File: config.mk
export PLATFORM = asap7
export DESIGN_NAME = instr_fetch
export DESIGN_NICKNAME = d
export VERILOG_FILES = /design/src/rtl/fetch_defs_pkg.sv /design/src/rtl/fetch_skid_buf.sv /design/src/rtl/instr_fetch.sv
export SDC_FILE = /design/constraint.sdc
export NUM_CORES = 1
export LEC_CHECK = 0
export ABC_AREA = 1
export BUFFER_PORTS_ARGS = -buffer_cell BUFx2_ASAP7_75t_R
export CORE_MARGIN = 1
export CORE_UTILIZATION = 42
export CORNER = BC
export CTS_BUF_LIST = BUFx8_ASAP7_75t_R
export DETAILED_ROUTE_END_ITERATION = 8
export SLEW_MARGIN = 20
export SYNTH_ARGS = -nofsm -noshare
export SYNTH_HDL_FRONTEND = slang
export SYNTH_SLANG_ARGS = --single-unit
export TNS_END_PERCENT = 10
File: constraint.sdc
# times in ps, capacitances in fF
create_clock -name clk -period 300 [get_ports clk]
set_clock_uncertainty 5 [all_clocks]
set_input_delay 30 -clock clk [delete_from_list [all_inputs] [get_ports clk]]
set_output_delay 30 -clock clk [all_outputs]
set_load 1 [all_outputs]
File: src/rtl/fetch_defs_pkg.sv
// Shared definitions for the instruction fetch unit: state encodings,
// default geometry and instruction width.
package fetch_defs;

    localparam int INSTR_W       = 32;
    localparam int DEF_ADDR_W    = 32;
    localparam int DEF_RESET_PC  = 0;
    localparam int DEF_MEM_DEPTH = 256;

    typedef enum logic [1:0] {
        S_BOOT  = 2'd0,
        S_RUN   = 2'd1,
        S_FAULT = 2'd2
    } fetch_state_e;

endpackage

File: src/rtl/fetch_skid_buf.sv
// Two-entry {instr, pc} FIFO between the memory response and decode.
// The head entry drives the outputs directly; flush empties it in one cycle.
module fetch_skid_buf
    import fetch_defs::*;
#(
    parameter int ADDR_W = DEF_ADDR_W
) (
    input  logic               clk,
    input  logic               rst_n,
    input  logic               push_i,
    input  logic [INSTR_W-1:0] push_instr_i,
    input  logic [ADDR_W-1:0]  push_pc_i,
    input  logic               pop_i,
    input  logic               flush_i,
    output logic [1:0]         occ_o,
    output logic               head_valid_o,
    output logic [INSTR_W-1:0] head_instr_o,
    output logic [ADDR_W-1:0]  head_pc_o
);

    logic [INSTR_W-1:0] instr_q [2];
    logic [ADDR_W-1:0]  pc_q    [2];
    logic               wr_ptr_q;
    logic               rd_ptr_q;
    logic [1:0]         occ_q;

    always_ff @(posedge clk or negedge rst_n) begin
        if (!rst_n) begin
            for (int i = 0; i < 2; i++) begin
                instr_q[i] <= '0;
                pc_q[i]    <= '0;
            end
            wr_ptr_q <= 1'b0;
            rd_ptr_q <= 1'b0;
            occ_q    <= 2'd0;
        end else if (flush_i) begin
            wr_ptr_q <= 1'b0;
            rd_ptr_q <= 1'b0;
            occ_q    <= 2'd0;
        end else begin
            if (push_i) begin
                instr_q[wr_ptr_q] <= push_instr_i;
                pc_q[wr_ptr_q]    <= push_pc_i;
                wr_ptr_q          <= ~wr_ptr_q;
            end
            if (pop_i) begin
                rd_ptr_q <= ~rd_ptr_q;
            end
            occ_q <= occ_q + 2'(push_i) - 2'(pop_i);
        end
    end

    assign occ_o        = occ_q;
    assign head_valid_o = (occ_q != 2'd0);
    assign head_instr_o = instr_q[rd_ptr_q];
    assign head_pc_o    = pc_q[rd_ptr_q];

    // The issue rule upstream guarantees neither can happen.
    a_no_overflow : assert property (@(posedge clk) disable iff (!rst_n)
        !(push_i && !pop_i && !flush_i && occ_q == 2'd2));
    a_no_underflow : assert property (@(posedge clk) disable iff (!rst_n)
        !(pop_i && !flush_i && occ_q == 2'd0));

endmodule

File: src/rtl/instr_fetch.sv
// Instruction fetch: owns the word PC, issues reads to a 1-cycle synchronous
// memory, buffers responses and hands {instr, pc} to decode over valid/ready.
// Optional INSTR_FETCH_PERF_EN adds saturating pop/stall counters.
//
//   state   | meaning
//   S_BOOT  | one idle cycle after reset
//   S_RUN   | issuing requests while PC is in range and buffer has room
//   S_FAULT | PC left memory; no requests, buffer drains, fetch_fault=1
module instr_fetch
    import fetch_defs::*;
#(
    parameter int                ADDR_W    = DEF_ADDR_W,
    parameter logic [ADDR_W-1:0] RESET_PC  = ADDR_W'(DEF_RESET_PC),
    parameter int                MEM_DEPTH = DEF_MEM_DEPTH
) (
    input  logic               clk,
    input  logic               rst_n,
    output logic               mem_e,
    output logic [ADDR_W-1:0]  mem_addr,
    input  logic [INSTR_W-1:0] mem_data,
    input  logic               redirect_valid,
    input  logic [ADDR_W-1:0]  redirect_pc,
    output logic               instr_valid,
    input  logic               instr_ready,
    output logic [INSTR_W-1:0] instr_out,
    output logic [ADDR_W-1:0]  instr_pc,
    output logic               fetch_fault
`ifdef INSTR_FETCH_PERF_EN
    ,
    output logic [31:0]        perf_fetched,
    output logic [31:0]        perf_stall
`endif
);

    localparam logic [ADDR_W:0] DEPTH_X = (ADDR_W+1)'(MEM_DEPTH);

    fetch_state_e      state_q, state_d;
    logic [ADDR_W-1:0] pc_q, pc_d;
    logic [ADDR_W-1:0] req_pc_q, req_pc_d;
    logic              pend_q, pend_d;
    logic [1:0]        occ;
    logic              hs;
    logic              pop;
    logic              push;
    logic              in_range;
    logic              room;

    assign hs       = instr_valid && instr_ready;
    assign pop      = hs && !redirect_valid;
    assign push     = pend_q && !redirect_valid;
    assign in_range = ({1'b0, pc_q} < DEPTH_X);
    // Compare as occ+pend < 2+hs to avoid an unsigned underflow.
    assign room     = ({1'b0, occ} + {2'b00, pend_q}) < (3'd2 + {2'b00, hs});

    always_comb begin
        state_d  = state_q;
        pc_d     = pc_q;
        req_pc_d = req_pc_q;
        pend_d   = 1'b0;
        mem_e    = 1'b0;
        case (state_q)
            S_BOOT:  state_d = S_RUN;
            S_RUN: begin
                if (!redirect_valid) begin
                    if (!in_range) begin
                        state_d = S_FAULT;
                    end else if (room) begin
                        mem_e    = 1'b1;
                        pc_d     = pc_q + ADDR_W'(1);
                        pend_d   = 1'b1;
                        req_pc_d = pc_q;
                    end
                end
            end
            S_FAULT: state_d = S_FAULT;
            default: state_d = S_BOOT;
        endcase
        if (redirect_valid) begin
            state_d = S_RUN;
            pc_d    = redirect_pc;
            pend_d  = 1'b0;
        end
    end

    always_ff @(posedge clk or negedge rst_n) begin
        if (!rst_n) begin
            state_q  <= S_BOOT;
            pc_q     <= RESET_PC;
            req_pc_q <= '0;
            pend_q   <= 1'b0;
        end else begin
            state_q  <= state_d;
            pc_q     <= pc_d;
            req_pc_q <= req_pc_d;
            pend_q   <= pend_d;
        end
    end

    assign mem_addr    = pc_q;
    assign fetch_fault = (state_q == S_FAULT);

    fetch_skid_buf #(.ADDR_W(ADDR_W)) u_buf (
        .clk          (clk),
        .rst_n        (rst_n),
        .push_i       (push),
        .push_instr_i (mem_data),
        .push_pc_i    (req_pc_q),
        .pop_i        (pop),
        .flush_i      (redirect_valid),
        .occ_o        (occ),
        .head_valid_o (instr_valid),
        .head_instr_o (instr_out),
        .head_pc_o    (instr_pc)
    );

`ifdef INSTR_FETCH_PERF_EN
    always_ff @(posedge clk or negedge rst_n) begin
        if (!rst_n) begin
            perf_fetched <= '0;
            perf_stall   <= '0;
        end else begin
            if (pop && perf_fetched != '1) perf_fetched <= perf_fetched + 32'd1;
            if (instr_valid && !instr_ready && perf_stall != '1) perf_stall <= perf_stall + 32'd1;
        end
    end
`endif

endmodule

### After elaboration in Yosys (flattened, before gate mapping)

Cells that the tools add are included.

| operators by class | value |
|---|---|
| add/sub/neg operators | 5 |
| $lt $le $gt $ge | 5 |
| equal/unequal tests | 3 |
| multiplexer cells | 28 |
| bitwise gates (word level) | 5 |
| reductions and logical operators | 15 |

Operators by type and width:

| cell | number |
|---|---|
| $mux W32 | 11 |
| $bwmux W64 | 2 |
| $add A32 B1 Y32 const B | 1 |
| $demux W32 S1 | 1 |
| $lt A32 B9 Y1 const B | 1 |
| $reduce_bool A2 Y1 | 6 |
| $mux W1 | 10 |
| $mux W2 | 3 |
| $pmux W2 S3 | 1 |
| $ge A2 B2 Y1 const B | 2 |
| $logic_and A1 B1 Y1 | 4 |
| $not A1 Y2 | 2 |
| $reduce_and A4 Y1 | 1 |
| $add A2 B1 Y3 | 1 |
| $add A2 B1 Y3 const A | 1 |
| $lt A3 B3 Y1 | 1 |
| $ne A3 B3 Y1 const B | 1 |
| $not A1 Y1 | 3 |
| $reduce_and A3 Y1 | 1 |
| $add A2 B1 Y2 | 1 |
| $eq A2 B1 Y1 const B | 1 |
| $eq A2 B2 Y1 const B | 1 |
| $logic_not A2 Y1 | 1 |
| $lt A2 B1 Y1 const B | 1 |
| 3 further kinds | 3 |

| storage, ports and cells | value |
|---|---|
| bits in registers | 199 |
| bits of input ports | 68 |
| output and inout port bits | 99 |

### Logic depth before layout (Yosys ltp)

Gate-level depths: netlist (run 1).

| logic depth | value |
|---|---|
| word-level depth | 8 |
| gate-level depth with buffers | 10 |

### Modules after synthesis

Synthesis (run 1) repeated with hierarchy kept, for this count alone.

| unflattened totals | value |
|---|---|
| cells, all modules | 1036 |
| area total of the unflattened synthesis | 150.247 um^2 |

By module, submodules not included:

| module | times used | cells an instance | area an instance (um^2) | sequential area each (um^2) |
|---|---|---|---|---|
| fetch_skid_buf | 1 | 649 | 95.732 | 50.039 |
| instr_fetch | 1 | 387 | 54.515 | 25.398 |

### Worst setup path after synthesis (run 1)

Ideal clock, no wire load.

| timing path | value |
|---|---|
| path type | reg-to-output |
| start | reg pc_q[15] (netlist: mem_addr[15]) |
| end | out mem_e |
| data arrival time | 185.3 ps |
| path slack | 79.7 ps |
| cell stages (with the launch flop) | 10 |
| cells stage by stage | DFFASRHQNx1 -> NAND2x2 -> NOR2x2 -> NAND2x2 -> NOR2x2 -> NAND2x2 -> NOR2x2 -> NAND2x2 -> INVx5 -> BUFx12f |

| on the way | value |
|---|---|
| longest elaborated chain between the ends | 4 |

Ends and longest elaborated chain:

| element | RTL line | RTL |
|---|---|---|
| start, declared | instr_fetch.sv:38 | `logic [ADDR_W-1:0] pc_q, pc_d;` |
| start signal, assigned | instr_fetch.sv:93 | `pc_q <= pc_d;` |
| $lt A32 B9 Y1 | instr_fetch.sv:51 | `assign in_range = ({1'b0, pc_q} < DEPTH_X);` |
| $mux W1 | instr_fetch.sv:65 | `if (!in_range) begin` |
| $mux W1 | instr_fetch.sv:64 | `if (!redirect_valid) begin` |
| $mux W1 | instr_fetch.sv:61 | `case (state_q)` |
| end, declared | instr_fetch.sv:18 | `output logic mem_e,` |

No other way between the ends.

### Final worst setup path (run 1)

| timing path | value |
|---|---|
| start | reg pc_q[18] (netlist: mem_addr[18]) |
| end | out mem_e |

Same word-level chain as after synthesis.

==> impl_results.md, run 1 <==
- Largest cells by area after synthesis: DFFASRHQNx1 52%, AO21x1 9.7%, NOR2x1 7.1%, NAND2x1 4.5%, INVx1 4.0%
- Crit share post-route: roughly nine tenths
- Cell with the most instances after synthesis: DFFASRHQNx1
- ANT cells: 0
- Avg WL per Cell: 1.81 µm
- Outcome: complete, no violations
- Hold Path Class: input port to flip-flop
- Die width: 20.6 µm
- Layout cell share with drive strength beyond 1: between 30 and 40%
- H-tree depth: 4
- Pre-antenna DRT Iters: 4
- Area of the core: ~340 µm²
- RR Startpoint: pend_q$_DFF_PN0_
- Cell taking the most area after synthesis: DFFASRHQNx1
- Area share of the largest cell type after synthesis: 52.1%
- Max-cap violations: 0
- Slew @ Worst Pin: 105 ps
- Via Count: 10000
- DIE AREA: between 400 and 500 µm²
- Final hold vios: 0
- Clock period minus worst slack: 276 ps
- CP cell instances: NAND2x2 > NOR2x2 > NAND2x2 > NOR2x2 > NAND2x2 > NOR2x2 > NAND2x2 > INVx5 > BUFx2
- Synthesized area per cell: 0.147 µm²
- Mapped Area: approximately 140 µm²
- Vias in the first global route: around 9500
- # rows: 68
- Ys Warns: 1
- DR vias/cell: 6.27
- Final wirelength: 2900 µm
- CP max FO: 15
- Starting DRT DRC Count: 226
- Crit path kind: flip-flop to primary output
- Worst Path Required: ~270 ps
- Pwr Density: 9870 nW/µm²
- Worst relative slew slack: 67.3%
- CTS tree: built
- Largest net degree at the start of global routing: 70
- Root Driver: BUFx8
- Clk sink count: 199
- Worst-path clk slew: 16 ps
- CP startpoint: mem_addr[18]$_DFFE_PN0P_
- Flip-flop and latch count after synthesis: 199
- Synth cell types: 25
- Placed wire-length estimate: 1890 µm
- Overflow after GRT: 0
- Top delay family on crit path: simple AND/OR/NAND/NOR gates
- Final layout net count: 1519
- Hold_sp: mem_data[8]
- CP max stage delay: 55 ps
- Arr. time, crit path: roughly 240 ps
- Async SR Flop Fraction: 100%
- Synth-to-layout area growth: 25.5%
- Post-Synthesis Cells: slightly below 1000
- First-pass GRT wire length: 4780 µm
- Remaining DRCs: 0
- RSZ-0062 raised after global routing: no
- P_leak: between 90 and 100 nW
- Final Setup Violations: 0
- Setup TNS: 0 ps
- Synth cell count leaders: 199 x DFFASRHQNx1, 161 x AO21x1, 134 x INVx1, 117 x NOR2x1, 75 x NAND2x1
- Post-route ant nets: 0
- WHS: just over 3 ps
- CTS buffer count: 17
- Most used cell, CP: NAND2x2
- Max frequency: 3.62 GHz
- Crit end category: primary output
- Worst skew pair latency: 51 ps
- Crit path launch type: flip-flop
- Resize count post-CTS: 0
- I/O pin count: approximately 170
- Peak supply drop: roughly 4300 µV
- Main synth FF type: DFFASRHQNx1
- Sequential share of the synthesized area: 52.1%
- Placer Congestion: roughly 0.54
- Starting Density: around 43%
- Number of buffers added on ports: 166
- Slew Limit Fails: 0
- Gr usage total: 8.57%
- WP buf/inv: 2
- Clock tree buffer depth: 2
- Chip Height: ~21 µm
- Slowest CP cell: DFFASRHQNx1
[flip-flops by register name, summed over array words and instances, names as in the netlist]
register        flops
mem_addr           32
pend_q              1
req_pc_q           32
state_q             2
u_buf.instr_q      64
u_buf.occ_o         2
u_buf.pc_q         64
u_buf.rd_ptr_q      1
u_buf.wr_ptr_q      1
[report_power, final]
| group | leakage, nW | internal (mW) | switching [mW] |
|---|---|---|---|
| registers | 23.2 | 0.779 | 0.0376 |
| logic | 66.2 | 0.134 | 0.156 |
| clock network | 3.69 | 0.292 | 0.394 |
[worst min-delay path, stage by stage]
cell and delay (ps):
BUFx2 10, BUFx2 14, OA21x2 16
[layer usage]
layer | wire length, µm | GRT usage [%]
M6 | 0 | 0
M5 | 64 | 2.05
M4 | 291 | 3.18
M2 | 1190 | 20.4
M7 | 0 | 0
M3 | 1360 | 16.6
[area by class of cell]
type / instances / area, µm²
clock buffer: 17 / 2.97
clock inverter: 15 / 2.06
fill: 1822 / 158
inverter: 139 / 6.23
multi-input combinational: 582 / 58.2
sequential: 199 / 75.4
tap: 136 / 3.97
tie: 199 / 8.70
timing repair buffer: 313 / 24.0
[timing repair]
action	CTS	global route
setup buffers	8	6
endpoints found under the hold margin	133	0
pin swaps	0	1
endpoints found under the setup margin	1	1
hold buffers	109	0
[layout by cell type (no fill, tap or decap), types with 40 or more instances in the layout]
| cell type | synthesis | final |
|---|---|---|
| AO21x1 | 161 | 161 |
| INVx1 | 134 | 135 |
| TIEHIx1 | 1 | 199 |
| BUFx2 | 58 | 274 |
| NOR2x1 | 117 | 116 |
| OA21x2 | 42 | 42 |
| AND3x1 | 42 | 42 |
| DFFASRHQNx1 | 199 | 199 |
| OAI21x1 | 40 | 40 |
| NAND2x1 | 75 | 74 |
[through the flow]
step | setup WS [ps] | cell area, µm² | instances | util [%] | power [mW]
6_report | 24.0 | 182 | 1600 | 53.4 | 1.79
5_1_grt | 10.9 | 182 | 1600 | 53.4 | 1.85
3_5_place_dp | 50.0 | 167 | 1445 | 49.2 | 1.09
4_1_cts | 0.191 | 181 | 1594 | 53.2 | 1.80
2_1_floorplan | 79.7 | 153 | 1180 | - | 0.992
3_3_place_gp | 52.2 | 167 | 1445 | 49.2 | 1.09
[worst paths after layout]
kind                                            endpoint  slack [ps]  cells past startpoint
max in group asynchronous       mem_addr[11]$_DFFE_PN0P_         188                      4
min in group asynchronous   u_buf.instr_q[2]$_DFFE_PN0P_          10                      3
min                         u_buf.instr_q[8]$_DFFE_PN0P_           3                      3
max                                                mem_e          24                      9
min reg2reg                     mem_addr[20]$_DFFE_PN0P_          35                      1
max reg2reg                u_buf.instr_q[45]$_DFFE_PN0P_          60                      5
[logic make-up after synthesis]
group,after synthesis,synth area share (%)
AO/OA/AOI/OAI,273,18.8
buffers and inverters,200,7.69
AND/OR/NAND/NOR,303,20.7
flip-flops,199,52.1
other,1,0.0302
XOR/XNOR,6,0.665
(Power assumes the default switching activity.)
==> inputs of run 2 (changes only) <==
==> constraint.sdc (replaced) <==
# times in ps, capacitances in fF
create_clock -name clk -period 300 [get_ports clk]
set_clock_uncertainty 5 [all_clocks]
set_input_delay 30 -clock clk [delete_from_list [all_inputs] [get_ports clk]]
set_output_delay 30 -clock clk [all_outputs]
set_load 10 [all_outputs]
==> run 2 against run 1 <==
  * Via count is 0.97% higher
  * Worst setup slack worse by 9.5 ps
  * Sequential power hardly changed
  * Sequential share of layout area is 0.16 points lower
  * Critical endpoint unchanged
  * Largest power group unchanged
==> impl_results.md, run 2 (synthesis results as in run 1) <==
- Final Setup Violations: 0 (unchanged)
- First-pass GRT wire length: 4790 µm (+0.33%)
- Final wirelength: 2950 µm (+1.7%)
- Worst skew pair latency: 51 ps (about the same)
- DIE AREA: 423 µm² (unchanged)
- Slew Limit Fails: 0 (unchanged)
- Clock period minus worst slack: 285 ps (+9.48 ps)
- WL M4: 283 µm (-2.7%)
- Arr. time, crit path: 250 ps (+9 ps)
- Finished Cell Area: 182 µm² (+0.39%)
- I/O pin count: 167 (unchanged)
- Root Driver: BUFx8
- CP max stage delay: 56 ps (about the same)
- Switch share: 35.6% (+2.9 points)
- Area of the core: 340 µm² (unchanged)
- Layout cell share with drive strength beyond 1: 31.2% (+0.26 points)
- Crit end category: primary output
- CTS tree: built
- Max frequency: 3.50 GHz (-3.3%)
- Worst Path Required: 265 ps (about the same)
- Largest regs: u_buf.instr_q x64, u_buf.pc_q x64
- Starting DRT DRC Count: 182 (-19%)
- Internal Power: 1.24 mW (+2.6%)
- Peak supply drop: 5070 µV (+18%)
- Placed wire-length estimate: 1900 µm (about the same)
- Overflow after GRT: 0 (unchanged)
- Vias in the first global route: 9356 (-1.8%)
- Top delay family on crit path: simple AND/OR/NAND/NOR gates
- Crit path launch type: flip-flop
- Pre-CTS setup slack: 44.6 ps (-5.38 ps)
- CP cell instances: NAND2x2 > NOR2x1 > NAND2x2 > NOR2x2 > NAND2x2 > NOR2x2 > NAND2x2 > INVx5 > BUFx3
- Clk sink count: 199 (unchanged)
- Crit path kind: flip-flop to primary output
- Pre-antenna DRT Iters: 3 (-1)
- Placer Congestion: 0.534 (-1.5%)
- Starting Density: 42.6% (unchanged)
- ANT cells: 0 (unchanged)
- DR vias/cell: 6.31 (+0.72%)
- Largest net degree at the start of global routing: 73 (+4.3%)
- Via Count: 10100 (+0.97%)
- Most used cell, CP: NAND2x2
- Finished Layout Cells: 1604 (+0.25%)
- # rows: 68 (unchanged)
- DP Cell Count: 1445 (unchanged)
- Final layout net count: 1523 (+0.26%)
- M3 wire len: 1390 µm (+2.5%)
- Slew @ Worst Pin: 194 ps (+89.2 ps)
- PnR Total Power: 1.92 mW (+7.2%)
- Sequential power share: 42.5% (-3.1 points)
- Max-cap violations: 0 (unchanged)
- Crit share post-route: 95.1% (+3.2 points)
- Slowest CP cell: DFFASRHQNx1
- Worst-path clk slew: 16 ps (about the same)
- Most common cell after layout, fill and taps aside: BUFx2
- Setup TNS: 0 ps (unchanged)
- WP buf/inv: 2 (unchanged)
- Post-route ant nets: 0 (unchanged)
- Logic pwr share: 20.3% (+4.1 points)
- Synth-to-layout area growth: 25.9%
- Gr usage total: 8.63% (+0.061 points)
- Die width: 20.6 µm (unchanged)
- Final hold vios: 0 (unchanged)
- Clock share of power: 37.2% (-1.1 points)
- Hold Path Class: input port to flip-flop
- Chip Height: 20.6 µm (unchanged)
- Outcome: complete, no violations
- Setup ws final: 14.6 ps (-9.48 ps)
- CTS buffer count: 17 (unchanged)
- Psw: 0.685 mW (+17%)
- Placed inst area: 167 µm² (about the same)
- Pwr Density: 10500 nW/µm² (+6.8%)
- Worst relative slew slack: 39.4% (-28 points)
- P_leak: 93.2 nW (+0.16%)
- H-tree depth: 4 (unchanged)
- RSZ-0062 raised after global routing: no
- CP max FO: 12 (-3)
- Commonest non-fill, non-tap cells in the layout: 278 x BUFx2, 199 x DFFASRHQNx1, 199 x TIEHIx1
- Avg WL per Cell: 1.84 µm (+1.4%)
- Remaining DRCs: 0 (unchanged)
- Clock tree buffer depth: 2 (unchanged)
- Number of buffers added on ports: 166 (unchanged)
- M2 wire length: 1210 µm (+2.0%)
## run 2: cell type report
type | instances | area [µm²]
Fill cell | 1852 | 158
Sequential cell | 199 | 75.4
Multi-Input combinational cell | 582 | 58.2
Timing Repair Buffer | 317 | 24.2
Tie cell | 199 | 8.70
Inverter | 139 | 6.23
Tap cell | 136 | 3.97
Clock buffer | 19 | 3.32
Clock inverter | 13 | 2.17
## run 2: power by group through the flow
stage	registers, mW	logic, mW	clock network (mW)
2_1_floorplan	0.835	0.253	0
6_report	0.816	0.390	0.714
4_1_cts	0.817	0.391	0.724
5_1_grt	0.818	0.407	0.753
3_3_place_gp	0.838	0.347	0
3_5_place_dp	0.839	0.347	0
## run 2: metal layers
| metal | global-route usage, % | share of wire, % | vias up |
|---|---|---|---|
| M1 | - | - | 3855 |
| M2 | 21.1 | 41 | 5682 |
| M3 | 16.3 | 47 | 515 |
| M4 | 3.19 | 9.6 | 73 |
| M5 | 2.04 | 2.2 | 0 |
| M6 | 0 | 0 | 0 |
| M7 | 0 | 0 | - |
## run 2: what timing repair did
| item | 4_1_cts | 5_1_grt |
|---|---|---|
| hold buffers | 113 | 1 |
| setup buffers | 13 | 0 |
| resized for setup | 1 | 0 |
| endpoints found under the hold margin | 105 | 4 |
| setup endpoints to repair | 1 | 0 |
## run 2: worst paths after layout
check	slack (ps)	startpoint	cells after the start	endpoint
hold reg to reg	35	mem_addr[19]$_DFFE_PN0P_	1	mem_addr[19]$_DFFE_PN0P_
setup / recovery	15	mem_addr[29]$_DFFE_PN0P_	9	mem_e
setup reg to reg	69	pend_q$_DFF_PN0_	6	u_buf.pc_q[56]$_DFFE_PN0P_
hold / removal	4	instr_ready	4	u_buf.rd_ptr_q$_DFFE_PN0P_
max in group asynchronous	169	rst_n	4	u_buf.instr_q[58]$_DFFE_PN0P_
min in group asynchronous	7	rst_n	3	u_buf.instr_q[35]$_DFFE_PN0P_
## run 2: worst min-delay path: stages
cell     delay (ps)
BUFx2            12
NAND2x1          11
NAND2x1           6
AND3x1           12
## run 2: stage by stage
stage | util [%] | hold WS, ps
after floorplan | - | 8.10
after global placement | 49.2 | 33.8
after detailed placement | 49.2 | 34.8
after CTS | 53.6 | 0.438
after global routing | 53.6 | 1.67
final | 53.6 | 4.12
==> inputs of run 3 (changes only) <==
--- a/config.mk
+++ b/config.mk
@@ -5,7 +5,6 @@
 export SDC_FILE = /design/constraint.sdc
 export NUM_CORES = 1
 export LEC_CHECK = 0
-export ABC_AREA = 1
 export BUFFER_PORTS_ARGS = -buffer_cell BUFx2_ASAP7_75t_R
 export CORE_MARGIN = 1
 export CORE_UTILIZATION = 42
==> run 3 against run 2 <==
  * Cell area is 4.3% lower
  * Critical path depth decreased by 5
  * Non-clock buffer count is 2 lower
  * Sequential power down 5.6%
  * Via count is 8.8% lower
  * Total power shrank 11%
  * Global-route usage shrank 0.47 points
  * Critical path type unchanged
  * Critical endpoint is now instr_out[29]
  * Hold slack worse by 2.0 ps
  * Clock power decreased by 2%
==> impl_results.md, run 3 <==
- Outcome: complete, no violations
- Mapped Area: 137 µm² (-5.3%)
- P_leak: 101 nW (+8.5%)
- Pre-CTS setup slack: 52.1 ps (+7.48 ps)
- Avg WL per Cell: 1.74 µm (-5.1%)
- Number of fill cells: 1760 (-5.0%)
- Final wirelength: 2660 µm (-9.7%)
- Largest cells by area after synthesis: DFFASRHQNx1 55%, OA21x2 7.5%, NAND2x1 6.3%, AO21x1 5.9%, AND2x2 5.2%
- Finished Layout Cells: 1526 (-4.9%)
- Clk sink count: 199 (unchanged)
- Placer Congestion: 0.526 (-1.5%)
- Overflow after GRT: 0 (unchanged)
- Slew @ Worst Pin: 180 ps (-14.5 ps)
- Cell taking the most area after synthesis: DFFASRHQNx1
- CP cell instances: BUFx6f > NAND2x1 > OA21x2 > BUFx2
- Die width: 20.1 µm (-2.4%)
- WP buf/inv: 2 (unchanged)
- Area of the core: 321 µm² (-5.5%)
- Chip Height: 20.1 µm (-2.4%)
- Hold Path Class: input port to flip-flop
- CP max FO: 64 (+52)
- WL M4: 214 µm (-24%)
- WHS: 2.10 ps (-2.02 ps)
- DIE AREA: 402 µm² (-4.8%)
- Max frequency: 3.38 GHz (-3.5%)
- DR vias/cell: 6.05 (-4.2%)
- CP max stage delay: 49 ps (-6 ps)
- Crit end category: primary output
- CP startpoint: u_buf.rd_ptr_q$_DFFE_PN0P_
- Finished Cell Area: 174 µm² (-4.3%)
- Placed inst area: 159 µm² (-4.8%)
- CTS buffer count: 17 (unchanged)
- Arr. time, crit path: 261 ps (+10 ps)
- Hold_sp: instr_ready
- Synth-to-layout area growth: 27.3%
- RR Startpoint: pend_q$_DFF_PN0_
- Slowest CP cell: DFFASRHQNx1
- First-pass GRT wire length: 4280 µm (-11%)
- Slew Limit Fails: 0 (unchanged)
- Starting DRT DRC Count: 257 (+41%)
- Flip-flop and latch count after synthesis: 199 (unchanged)
- H-tree depth: 4 (unchanged)
- Pre-antenna DRT Iters: 3 (unchanged)
- Main synth FF type: DFFASRHQNx1
- Synth cell types: 30 (+20%)
- Sequential Area: 75.4 µm² (unchanged)
- Final layout net count: 1450 (-4.8%)
- CTS tree: built
- Crit share post-route: 98.6% (+3.4 points)
- M3 wire len: 1260 µm (-9.8%)
- Final Setup Violations: 0 (unchanged)
- Largest regs: u_buf.instr_q x64, u_buf.pc_q x64
- Peak supply drop: 3390 µV (-33%)
- Worst Path Required: 265 ps (about the same)
- Top delay family on crit path: buffers and inverters
- Remaining DRCs: 0 (unchanged)
- ANT cells: 0 (unchanged)
- RSZ-0062 raised after global routing: no
- Worst skew pair latency: 52 ps (+2 ps)
- Area share of the largest cell type after synthesis: 55.1% (+2.9 points)
- M2 wire length: 1100 µm (-8.7%)
- Via Count: 9232 (-8.8%)
- Crit path launch type: flip-flop
- Sequential share of the synthesized area: 55.1% (+2.9 points)
- Root Driver: BUFx8
- Setup TNS: 0 ps (unchanged)
- Setup ws final: 4.31 ps (-10.2 ps)
- Cell with the most instances after synthesis: DFFASRHQNx1
- Most common cell after layout, fill and taps aside: BUFx2
- DP Cell Count: 1364 (-5.6%)
- Crit path kind: flip-flop to primary output
- Post-route ant nets: 0 (unchanged)
- Final hold vios: 0 (unchanged)
- Layout cell share with drive strength beyond 1: 39.7% (+8.5 points)
- Worst-path clk slew: 15 ps (about the same)
- Placed wire-length estimate: 1760 µm (-7.4%)
- Number of buffers added on ports: 166 (unchanged)
- Largest net degree at the start of global routing: 67 (-8.2%)
- Clock tree buffer depth: 2 (unchanged)
- Ys Warns: 1 (unchanged)
- Starting Density: 42.6% (+0.072 points)
- Highest metal used: M5
- Area of the multi-input gates: 52.4 µm² (-10%)
- I/O pin count: 167 (unchanged)
- Synth cell count leaders: 199 x DFFASRHQNx1, 106 x INVx1, 101 x OA21x2, 99 x NAND2x1, 93 x AO21x1
- Post-Synthesis Cells: 903 (-8.0%)
- Async SR Flop Fraction: 100% (unchanged)
- Synthesized area per cell: 0.152 µm² (+3.0%)
- Vias in the first global route: 8627 (-7.8%)
- Commonest non-fill, non-tap cells in the layout: 288 x BUFx2, 199 x DFFASRHQNx1, 199 x TIEHIx1
- Clock period minus worst slack: 296 ps (+10.2 ps)
- Max-cap violations: 0 (unchanged)
- # rows: 66 (-2.9%)
- Worst relative slew slack: 43.9% (+4.5 points)
- Gr usage total: 8.16% (-0.47 points)
- Pwr Density: 9790 nW/µm² (-7.1%)
run 3: area by class of cell:
type	count	area share, %
inverter	107	2.74
multi-input combinational	543	30.0
clock inverter	13	1.27
tap	132	2.21
timing repair buffer	315	13.7
clock buffer	18	1.81
sequential	199	43.2
tie	199	4.99
run 3: worst paths after layout:
path / end / slack [ps] / depth (start not counted)
min reg2reg: u_buf.pc_q[34]$_DFFE_PN0P_ / 35 / 1
max: instr_out[29] / 4 / 4
max reg2reg: req_pc_q[25]$_DFFE_PN0P_ / 55 / 7
min in group asynchronous: req_pc_q[11]$_DFFE_PN0P_ / 5 / 3
max in group asynchronous: u_buf.pc_q[51]$_DFFE_PN0P_ / 177 / 4
min: u_buf.rd_ptr_q$_DFFE_PN0P_ / 2 / 3
run 3: kinds of logic (layout without fill, tap and decap cells):
kind of cell    Yosys count  in the layout  share of synthesized area, %
other cells               1            199                        0.0319
flops                   199            199                          55.1
compound gates          244            244                          18.0
simple gates            291            291                          19.3
xor+xnor                  8              8                         0.936
buf+inv                 160            453                          6.69
run 3: routing by layer:
layer / track usage, % / up-vias
M1: - / 3607
M3: 15.6 / 422
M7: 0 / -
M2: 19.6 / 5111
M4: 2.85 / 92
M6: 0 / 0
M5: 2.18 / 0
run 3: what timing repair did:
action | 4_1_cts | 5_1_grt
gates resized for setup | 2 | 1
pin swaps | 0 | 2
setup buffers | 0 | 7
endpoints found under the setup margin | 1 | 1
endpoints found under the hold margin | 141 | 3
hold buffers | 122 | 2
run 3: power breakdown:
part,internal (mW),switching [mW],leakage [nW]
sequential,0.750,0.0190,23.3
clock,0.307,0.393,3.83
combinational,0.0905,0.148,74.0
run 3: tightest hold or removal path, cell delays in order:
cell and delay (ps):
BUFx2 15, AOI21x1 8, OA21x2 17
run 3: metrics by stage:
stage | total power [mW] | util [%]
6_report | 1.71 | 54.3
5_1_grt | 1.76 | 54.3
4_1_cts | 1.72 | 54.0
3_5_place_dp | 0.990 | 49.6
3_3_place_gp | 0.991 | 49.6
2_1_floorplan | 0.918 | -
